==> src/rtl/ym_phase_gen.sv <==
// Two-phase c1/c2 clock-enable generator with slot counter, cycle-sync flag
// and a post-reset stretched internal clear.
module ym_phase_gen #(
  parameter int DIV       = 6,
  parameter int SLOTS     = 24,
  parameter int SLOT_W    = 5,
  parameter int IC_CYCLES = 2
) (
  input  logic              MCLK,
  input  logic              reset,
  input  logic              hold,
  output logic              c1,
  output logic              c2,
  output logic [SLOT_W-1:0] slot,
  output logic              sync,
  output logic              ic_out
);

  localparam int PRE_W = $clog2(2 * DIV);
  localparam int IC_W  = (IC_CYCLES > 1) ? $clog2(IC_CYCLES) : 1;

  localparam logic [PRE_W-1:0]  PRE_C1    = PRE_W'(DIV - 1);
  localparam logic [PRE_W-1:0]  PRE_LAST  = PRE_W'(2 * DIV - 1);
  localparam logic [SLOT_W-1:0] SLOT_LAST = SLOT_W'(SLOTS - 1);
  localparam logic [IC_W-1:0]   ICC_LAST  = IC_W'(IC_CYCLES - 1);

  logic [PRE_W-1:0]  r_pre;
  logic              r_c1;
  logic              r_c2;
  logic [SLOT_W-1:0] r_slot;
  logic [IC_W-1:0]   r_icc;
  logic              r_ic;

  logic w_last_slot;
  logic w_wrap;

  assign w_last_slot = (r_slot == SLOT_LAST);
  assign w_wrap      = r_c2 && w_last_slot;

  // NOTE: every state register uses non-blocking assignment so all of them
  // see the pre-edge values of r_pre / r_c2 / r_slot in the same cycle.
  always_ff @(posedge MCLK) begin
    if (reset) begin
      r_pre  <= '0;
      r_c1   <= 1'b0;
      r_c2   <= 1'b0;
      r_slot <= '0;
      r_icc  <= '0;
      r_ic   <= 1'b1;
    end else if (hold) begin
      // Everything but the pulses freezes, so resumption continues from r_pre.
      r_c1 <= 1'b0;
      r_c2 <= 1'b0;
    end else begin
      r_pre <= (r_pre == PRE_LAST) ? '0 : r_pre + PRE_W'(1);
      r_c1  <= (r_pre == PRE_C1);
      r_c2  <= (r_pre == PRE_LAST);
      if (r_c2) begin
        r_slot <= w_last_slot ? '0 : r_slot + SLOT_W'(1);
      end
      if (w_wrap && r_ic) begin
        if (r_icc == ICC_LAST) begin
          r_ic <= 1'b0;
        end else begin
          r_icc <= r_icc + IC_W'(1);
        end
      end
    end
  end

  assign c1     = r_c1;
  assign c2     = r_c2;
  assign slot   = r_slot;
  assign sync   = w_last_slot;
  assign ic_out = r_ic;

endmodule

==> config.mk <==
export PLATFORM = ihp-sg13g2
export DESIGN_NAME = ym_phase_gen
export DESIGN_NICKNAME = d
export VERILOG_FILES = /design/src/rtl/ym_phase_gen.sv
export SDC_FILE = /design/constraint.sdc
export NUM_CORES = 1
export LEC_CHECK = 0
export BUFFER_PORTS_ARGS = -buffer_cell sg13g2_buf_2
export CAP_MARGIN = 20
export CORE_AREA = 17 17 80 83
export DETAILED_ROUTE_END_ITERATION = 16
export DIE_AREA = 0 0 97 100
export SKIP_LAST_GASP = 1
export SLEW_MARGIN = 15
export SYNTH_ARGS = -nofsm -noshare
export SYNTH_HDL_FRONTEND = slang
export SYNTH_SLANG_ARGS = --single-unit
==> constraint.sdc <==
create_clock -name MCLK -period 1 [get_ports MCLK]
set_input_delay 0.05 -clock MCLK [delete_from_list [all_inputs] [get_ports MCLK]]
set_output_delay 0.05 -clock MCLK [all_outputs]
set_load 0.01 [all_outputs]
# Word level (Yosys, flattened, before mapping)
# Cells that the tools add are included.
[totals]
regBits = 13
in_bits = 3
output_inout_bits = 9
wordCells = 22
[op_classes]
addsub = 3
n_eq_ne = 3
n_mux = 3
n_bitwise = 1
n_reduce_logical = 6
[ops]
columns = ["operator", "n"]
rows = [
  ["5-bit by 1-bit adder with 5-bit output, second input constant", 1],
  ["5-bit == test, second input constant", 1],
  ["5-bit 2-to-1 mux", 1],
  ["4-bit by 1-bit adder with 4-bit output, second input constant", 1],
  ["4-bit by 3-bit == test with 1-bit output, second input constant", 1],
  ["4-bit == test, second input constant", 1],
  ["4-bit 2-to-1 mux", 1],
  ["2-bit AND reduction", 2],
  ["3-bit AND reduction", 1],
  ["1-bit logical AND", 2],
  ["2-bit OR reduction", 1],
  ["1-bit adder, second input constant", 1],
  ["1-bit 2-to-1 mux", 1],
  ["1-bit inverter", 1],
]

# Logic depth before layout (Yosys ltp)
# Gate-level depths: netlist of the first run.
[depth]
depth_word = 4
ltp_mapped = 3
depth_no_buf = 3

# Least setup slack after synthesis of the first run
# OpenSTA, ideal clock, no wires.
[synth_path]
kind = "register to register"
startpoint = "register r_slot[0] (netlist: slot[0])"
endpoint = "register r_slot[3] (netlist: slot[3])"
setup_ps = 122
arrival_time_ps = 623
slack_ps = 256
stages_incl_launch_ff = 4
path_buffers = 0
period_less_slack_ps = 744
path_cell_list = "dfrbpq_1 -> nand2_2 -> nor3_2 -> mux2_1"
[synth_between]
elab_chain_len = 2
[synth_lines]
columns = ["element", "line", "source"]
rows = [
  ["from (decl)", "30", "logic [SLOT_W-1:0] r_slot;"],
  ["from (signal assigned)", "59", "r_slot <= w_last_slot ? '0 : r_slot + SLOT_W'(1);"],
  ["5-bit by 1-bit adder with 5-bit output / 5-bit == test (equally long branches)", "59, 37", ""],
  ["5-bit 2-to-1 mux *", "59", ""],
]
# Mark *: on every way between the ends. The rest lies on a longest branch, timed or not.
# A chain may end at the register's enable or synchronous reset.

# Worst setup path in the final report of the first run
[layout_path]
startpoint = "register r_slot[4] (netlist: slot[4])"
endpoint = "output sync"
[layout_between]
elab_chain_len = 1
[layout_lines]
columns = ["element", "line", "source"]
rows = [
  ["5-bit == test", "37", "assign w_last_slot = (r_slot == SLOT_LAST);"],
  ["to (decl)", "15", "output logic sync,"],
]
# No other way between the ends.

==> results of run 1 <==
Yosys cell counts:
library cell  instances
a21oi_1               2
buf_1                 1
dfrbpq_1             13
inv_1                 3
mux2_1                3
nand2_1               2
nand2_2               1
nand2b_1              5
nand2b_2              1
nand3b_1              3
nor2_1                9
nor2b_1               1
nor3_1                2
nor3_2                1
nor4_1                4
o21ai_1               1
or3_1                 1
or3_2                 1
tiehi                 1
xor2_1                4
cell type report:
cell class                 instances  area share [%]
tie                               13            7.06
clock inverter                     1           0.407
inverter                           3            1.22
clock buffer                       3            2.04
timing repair buffer              13            8.55
multi-input combinational         41            33.1
sequential                        13            47.6
registers in the layout (all words and copies together) (netlist names):
| name | count |
|---|---|
| ic_out | 1 |
| r_pre | 4 |
| c1 | 1 |
| r_icc | 1 |
| slot | 5 |
| c2 | 1 |
per-layer routing:
metal	part of all wire, %	global-route usage, %	vias up	wire (um)
Metal3	44	4.52	0	731
Metal5	0	0	-	0
Metal4	0	0	0	0
Metal1	-	-	249	-
Metal2	56	6.98	173	916
stage by stage:
step,setup WS (ps),std cells
6_report,189,87
5_1_grt,112,87
2_1_floorplan,256,71
3_5_place_dp,205,83
3_3_place_gp,233,83
4_1_cts,175,87
final timing paths:
path	start	to	slack, ps	depth (start not counted)
worst max register to register	slot[0]	slot[4]	200	3
worst min register to register	r_pre[2]	c2	310	1
worst max-delay path	slot[4]	sync	190	3
worst min-delay path	reset	ic_out	70	3
report_power, final:
group          internal [W]  switching [W]
Combinational     0.0000137      0.0000180
Clock             0.0000636       0.000111
Sequential         0.000699     0.00000499
Total              0.000776       0.000134
cell families after synthesis:
| group | after synthesis |
|---|---|
| other | 1 |
| DFF | 13 |
| AOI/OAI and AO/OA | 3 |
| xor gates and xnor gates | 4 |
| and+or+nand+nor | 31 |
| buffers and inverters | 4 |
| muxes | 3 |
worst max-delay path, stage by stage, from the launching register on:
cell and delay, ps:
dfrbpq_1 240, nand3b_1 150, nor2_1 100, buf_2 100
==> metrics.md, run 1 <==
| Metric | Value |
|---|---|
| Outcome | finished, final reports clean |
| Critical path class | reg2out |
| Initial antenna violation count | 0 |
| Share of the synthesized area in the top cell type | 57.4% |
| Die area | 9700 sq um |
| Depth of the CTS H-tree | 1 |
| CP max FO | 5 |
| Finished Cell Area | 1340 sq um |
| CTS clk-pin slew, worst paths | 70 ps |
| #FFs+latches synth | 13 |
| RSZ-0062 raised after global routing | false |
| Clk Latency, worst-skew pair | 180 ps |
| Num rows | 16 |
| F_max | 1230 MHz |
| Post-detailed-route DRC marker count | 0 |
| Hold crit path type | in2reg |
| Root Buffer | buf_2 |
| Synthesized area | 1110 sq um |
| DRT Wirelength | 1650 um |
| Synth Warn # | 1 |
| Period minus WS final | 811 ps |
| Final setup viols | 0 |
| Share of layout cells above drive strength 1 | 20.7% |
| Fin crit share | 81.1% |
| Largest family of logic cells by synthesized area | simple AND/OR/NAND/NOR gates |
| TritonCTS clock tree | built |
| Number of fillers in the final layout | 247 |
| Leak | 156 nW |
| Final number of hold-violating endpoints | 0 |
| Commonest non-fill, non-tap cells in the layout | 14 x buf_2, 13 x dfrbpq_1, 13 x tiehi, 9 x nor2_1, 5 x nand2b_1 |
| Worst EP required | 950 ps |
| Post-DRT Antenna Nets | 0 |
| Pin count of the biggest net entering global routing | 8 |
| Peak supply drop | 3.84 mV |
| Ports | 12 |
| Post-synth cell types | 20 |
| Via density | 4.85 |
| DR iter-0 viols | 28 |
| Wire per inst | 18.9 um |
| Post-CTS Setup Bufs | 0 |
| Total congestion overflow | 0 |
| Cell Area, Placed | 1300 sq um |
| Nets | 91 |
| Final RePlAce weighted congestion | 0.450 |
| Vias in the first global route | 469 |
| PortBufs | 11 |
| DR pass1 iterations | 2 |
| Initial Util | 29.4% |
| PD cells | 680 nW/um^2 |
| Post-synth top area cell | dfrbpq_1 |
| Antenna Cells | 0 |
| Actual slew at the worst max-slew pin | 143 ps |
| Footprint of the multi-input gates | 443 sq um |
| Final HPWL DP | 1320 um |
| Startpoint class of the critical path | register |
| Sequential cell area | 637 sq um |
| Pwr Total | 0.000909 W |
| Longest Clk Path Bufs | 2 |
| Vias | 422 |
| Synth Instances | 59 |
| Area growth from synthesis to layout | 20.4% |
| First-pass GRT wire length | 2820 um |
| Total track usage | 2.79% |
| Hold Buf Count CTS | 0 |
| WHS | 74.7 ps |
| Crit path capture type | output port |
| XOR/XNOR Fraction of Synth Area | 5.23% |
| Tapcell Cnt | 0 |
| Sequential share of the synthesized area | 57.4% |
| Mux cell area share after synthesis | 4.90% |
| Worst Skew | 4.66 ps |
| TNS Setup | 0 ps |
| Number of max-cap violations | 0 |
| Num CTS Buffers | 3 |
| Die Y | 100 um |
| Critical path arrival | 760 ps |
| Post-layout util | 35.4% |
| Fin. max-slew vios | 0 |
| Horiz. Die Dim | 97 um |
| Ranking of synthesized cells by area | dfrbpq_1 57%, nor2_1 5.9%, xor2_1 5.2% |
| Syn Area/Cell | 18.8 sq um |
| Simple-Gate Fraction of Synth Area | 27.3% |
| Compound-cell area share of the yosys netlist | 2.45% |
| Pins over their fanout limit | 0 |
| Post-cts resize count | 0 |
| Core box area | 3770 sq um |
| CTS sink count | 13 |
| Commonest non-fill, non-tap cell in the layout | buf_2 |
| Slew Limit Headroom | 94.3% |
(Power assumes the default switching activity.)
==> inputs of run 2 (changes only) <==
==> constraint.sdc (replaced) <==
create_clock -name MCLK -period 0.8 [get_ports MCLK]
set_input_delay 0.04 -clock MCLK [delete_from_list [all_inputs] [get_ports MCLK]]
set_output_delay 0.04 -clock MCLK [all_outputs]
set_load 0.01 [all_outputs]
==> metrics.md, run 2 (synthesis gave the netlist of run 1 again) <==
| Metric | Value |
|---|---|
| Max reg flops | 5 |
| Fin crit share | 93.9% |
| Peak supply drop | 2.76 mV |
| Slowest stage delay, CP | 210 ps |
| Vias in the first global route | 470 |
| Critical path arrival | 820 ps |
| Hold Buf Count CTS | 0 |
| Tapcell Cnt | 0 |
| Num CTS Buffers | 3 |
| Ports | 12 |
| Wire per inst | 18.2 um |
| Bufs and invs on worst path | 0 |
| DR iter-0 viols | 25 |
| HP Start | hold |
| Final number of hold-violating endpoints | 0 |
| Number of max-cap violations | 0 |
| First-pass GRT wire length | 2900 um |
| RSZ-0062 raised after global routing | true |
| DR pass1 iterations | 3 |
| Area growth from synthesis to layout | 26.3% |
| Num rows | 16 |
| Pins over their fanout limit | 0 |
| Startpoint class of the critical path | register |
| Via density | 4.93 |
| Routed wl Metal4 | 5 um |
| Slew Limit Headroom | 93.5% |
| Initial antenna violation count | 0 |
| Final RePlAce weighted congestion | 0.448 |
| Worst Setup SP | slot[0] |
| CTS sink count | 13 |
| Root Buffer | buf_2 |
| R2r endpoint | slot[4] |
| CP cell instances | nand2_2 -> nor3_2 -> mux2_1 |
| Die Y | 100 um |
| PortBufs | 11 |
| Core box area | 3770 sq um |
| Critical path class | reg2reg |
| DRT Wirelength | 1730 um |
| TritonCTS clock tree | built |
| Pwr Total | 0.00114 W |
| Crit path capture type | register |
| Commonest non-fill, non-tap cell in the layout | buf_2 |
| Share of layout cells above drive strength 1 | 23.2% |
| Slowest cell on crit path | dfrbpq_1 |
| Pin count of the biggest net entering global routing | 9 |
| Setup ws final | 49.0 ps |
| Vias | 468 |
| Outcome | finished, final reports clean |
| TNS Setup | 0 ps |
| Final setup viols | 0 |
| WHS Path Cells | 3 |
| Worst EP required | 870 ps |
| CTS clk-pin slew, worst paths | 70 ps |
| Min-Delay Endpoint | r_pre[0] |
| Period minus WS final | 751 ps |
| Worst Skew | 0.239 ps |
| Total congestion overflow | 0 |
| F_max | 1330 MHz |
| Die area | 9700 sq um |
| Fin. max-slew vios | 0 |
| Total track usage | 2.80% |
| Post-detailed-route DRC marker count | 0 |
| Post-DRT Antenna Nets | 0 |
| R2R Path Start | slot[0] |
| Depth of the CTS H-tree | 1 |
| Hold crit path type | in2reg |
| Commonest non-fill, non-tap cells in the layout | 14 x buf_2, 13 x tiehi, 10 x buf_1, 9 x nor2_1, 9 x dfrbpq_1 |
| Leak | 152 nW |
| Horiz. Die Dim | 97 um |
| Nets | 99 |
| Routed Metal3 length | 764 um |
| PD cells | 809 nW/um^2 |
| Highest metal used | Metal4 |
| Pre-CTS setup slack | 28.6 ps |
| Antenna Cells | 0 |
| Final HPWL DP | 1320 um |
| Clk Latency, worst-skew pair | 170 ps |
| Routed length on Metal2 | 961 um |
| Reg2Reg Setup Slack | 50 ps |
| Crit-path leading delay family | simple AND/OR/NAND/NOR gates |
| CP max FO | 6 |
| Reg2Reg Depth | 3 |
| Initial Util | 29.4% |
| Actual slew at the worst max-slew pin | 163 ps |
| Longest Clk Path Bufs | 2 |
run 2: changes by cell type in the layout (fill, tap and decap cells not counted):
| cell | change |
|---|---|
| buf_1 | +8 |
| dfrbpq_1 | -4 |
| dfrbpq_2 | +4 |
run 2: layout make-up:
| type | count | area (sq um) |
|---|---|---|
| clock inverters | 1 | 5.44 |
| inverters | 3 | 16.3 |
| repair buffers | 21 | 172 |
| flip-flops and latches | 13 | 644 |
| tie cells | 13 | 94.3 |
| multi-input cells | 41 | 443 |
| clock buffers | 3 | 27.2 |
| fillers | 250 | 2370 |
run 2: worst register-to-register path, stage by stage, from the launching register on:
cell      delay, ps
dfrbpq_1        210
nand2_2         100
nor3_2          150
mux2_1          180
run 2: worst max-delay path by stage:
stage | to | slack (ps) | depth (start not counted)
after floorplan | slot[3] | 60 | 3
after global placement | slot[4] | 50 | 3
after detailed placement | slot[3] | 30 | 3
after CTS | slot[3] | 5 | 3
after global routing | sync | -30 | 3
final | slot[4] | 50 | 3
run 2: power breakdown:
part	total [W]	internal (W)	switching, W
registers	0.000882	0.000876	0.00000621
logic	0.0000399	0.0000171	0.0000227
clock network	0.000213	0.0000793	0.000134
total	0.00114	0.000972	0.000163
run 2: metrics by stage:
step	hold slack, ps	cells	instance area [sq um]	utilization (%)
global placement	271	86	1330	35.1
detailed placement	268	86	1330	35.1
floorplan	164	71	1200	-
finish	82.4	95	1400	37.2
global route	67.4	95	1400	37.2
CTS	75.6	90	1360	36.1
run 2: timing repair:
action                     in CTS  in global routing
setup endpoints to repair       1                  7
setup buffers                   0                  5
gates resized for setup         1                  3
pin swaps                       1                  5
gates cloned                    0                  0
run 2: per-layer routing:
layer | GRT usage [%] | vias to the layer above
Metal5 | 0 | -
Metal4 | 0 | 0
Metal2 | 7.14 | 198
Metal1 | - | 266
Metal3 | 4.44 | 4
==> inputs of run 3 (changes only) <==
--- a/config.mk
+++ b/config.mk
@@ -7,9 +7,12 @@
 export LEC_CHECK = 0
 export BUFFER_PORTS_ARGS = -buffer_cell sg13g2_buf_2
 export CAP_MARGIN = 20
+export CELL_PAD_IN_SITES_DETAIL_PLACEMENT = 1
+export CELL_PAD_IN_SITES_GLOBAL_PLACEMENT = 2
 export CORE_AREA = 17 17 80 83
 export DETAILED_ROUTE_END_ITERATION = 16
 export DIE_AREA = 0 0 97 100
+export PLACE_DENSITY_LB_ADDON = 0.1
 export SKIP_LAST_GASP = 1
 export SLEW_MARGIN = 15
 export SYNTH_ARGS = -nofsm -noshare
==> metrics.md, run 3 (synthesis gave the netlist of run 1 again) <==
| Metric | Value |
|---|---|
| Crit-path most repeated cell | buf_1 |
| Period minus WS final | 786 ps |
| Final RePlAce weighted congestion | 0.485 |
| Final number of hold-violating endpoints | 0 |
| Hold crit path type | in2reg |
| Depth of the CTS H-tree | 1 |
| Slowest cell on crit path | dfrbpq_2 |
| Clk Latency, worst-skew pair | 170 ps |
| Initial Util | 29.4% |
| First-pass GRT wire length | 2960 um |
| PD cells | 794 nW/um^2 |
| Post-route insts no fill | 99 |
| Wire per inst | 19.9 um |
| DR iter-0 viols | 27 |
| Critical path class | reg2reg |
| CTS clk-pin slew, worst paths | 80 ps |
| Nets | 103 |
| Fin crit share | 98.3% |
| Worst EP required | 870 ps |
| Cell Area, Placed | 1340 sq um |
| RSZ-0062 raised after global routing | true |
| Total track usage | 2.95% |
| DR pass1 iterations | 4 |
| Outcome | finished, final reports clean |
| CP max FO | 3 |
| Die Y | 100 um |
| Vias in the first global route | 482 |
| Via density | 4.93 |
| Total congestion overflow | 0 |
| Number of fillers in the final layout | 289 |
| Antenna Cells | 0 |
| Commonest non-fill, non-tap cells in the layout | 14 x buf_2, 14 x buf_1, 13 x tiehi, 11 x dfrbpq_1, 9 x nor2_1 |
| Ports | 12 |
| Footprint of the multi-input gates | 454 sq um |
| TNS Setup | 0 ps |
| Tapcell Cnt | 0 |
| Critical path arrival | 860 ps |
| Core box area | 3770 sq um |
| Num rows | 16 |
| Slew Limit Headroom | 94.3% |
| Number of max-cap violations | 0 |
| Slowest stage delay, CP | 210 ps |
| Post-detailed-route DRC marker count | 0 |
| F_max | 1270 MHz |
| Hold Buf Count CTS | 0 |
| Actual slew at the worst max-slew pin | 144 ps |
| Worst Skew | 0.477 ps |
| Area growth from synthesis to layout | 29.6% |
| Longest Clk Path Bufs | 2 |
| Startpoint class of the critical path | register |
| Horiz. Die Dim | 97 um |
| Vias | 488 |
| Pins over their fanout limit | 0 |
| TritonCTS clock tree | built |
| Crit-path leading delay family | simple AND/OR/NAND/NOR gates |
| Initial antenna violation count | 0 |
| Bufs and invs on worst path | 2 |
| Final setup viols | 0 |
| Placed insts | 88 |
| Max reg flops | 5 |
| Share of layout cells above drive strength 1 | 21.2% |
| Sequential cell area | 640 sq um |
| Num CTS Buffers | 3 |
| Die area | 9700 sq um |
| Root Buffer | buf_2 |
| Peak supply drop | 3.42 mV |
| Leak | 139 nW |
| CP cell instances | nand3b_1 -> buf_1 -> buf_1 -> nor4_2 -> nor2_1 |
| DRT Wirelength | 1970 um |
| Post-DRT Antenna Nets | 0 |
| Final HPWL DP | 1440 um |
| CTS sink count | 13 |
| Crit path capture type | register |
| Finished Cell Area | 1440 sq um |
| Fin. max-slew vios | 0 |
| PortBufs | 11 |
| Pin count of the biggest net entering global routing | 8 |
==> run 3: per-layer routing <==
| metal | wire [um] | track usage (%) | up-vias |
|---|---|---|---|
| Metal2 | 1080 | 7.46 | 210 |
| Metal1 | - | - | 274 |
| Metal3 | 882 | 4.75 | 4 |
| Metal5 | 0 | 0 | - |
| Metal4 | 9 | 0 | 0 |
==> run 3: path summary, 6_finish.rpt <==
path	end	cells after the start	slack, ps	from
worst min-delay path	ic_out	3	70	reset
worst max register to register	ic_out	5	10	slot[3]
worst max-delay path	ic_out	5	10	slot[3]
worst min register to register	c2	1	310	r_pre[2]
==> run 3: cell type report <==
type | instances | share of cell area [%]
tie | 13 | 6.56
clock inverter | 1 | 0.378
inverter | 3 | 1.13
timing repair buffer | 25 | 14.0
multi-input combinational | 41 | 31.5
sequential | 13 | 44.5
clock buffer | 3 | 1.89
==> run 3: repair_timing <==
item | in CTS | in global routing
setup endpoints to repair | 1 | 4
setup buffers | 2 | 5
pin swaps | 1 | 5
gates resized for setup | 2 | 1
==> run 3: stage by stage <==
stage	power [W]	worst slack (ps)	hold slack, ps	utilization [%]
detailed placement	0.000940	32.3	250	35.5
CTS	0.00116	7.44	49.6	36.9
global route	0.00119	-28.2	40.7	38.1
finish	0.00114	13.7	67.8	38.1
floorplan	0.000925	55.5	164	-
global placement	0.000939	33.3	250	35.5
==> run 3: report_power, final <==
group          switching [W]  total (W)  internal [W]
Clock               0.000143   0.000222     0.0000796
Sequential        0.00000456   0.000877      0.000873
Combinational      0.0000247  0.0000432     0.0000185
Total               0.000172    0.00114      0.000971
==> run 3: tightest hold or removal path: stages <==
cell and delay (ps):
buf_2 80, nor2_1 60, nor2_1 40
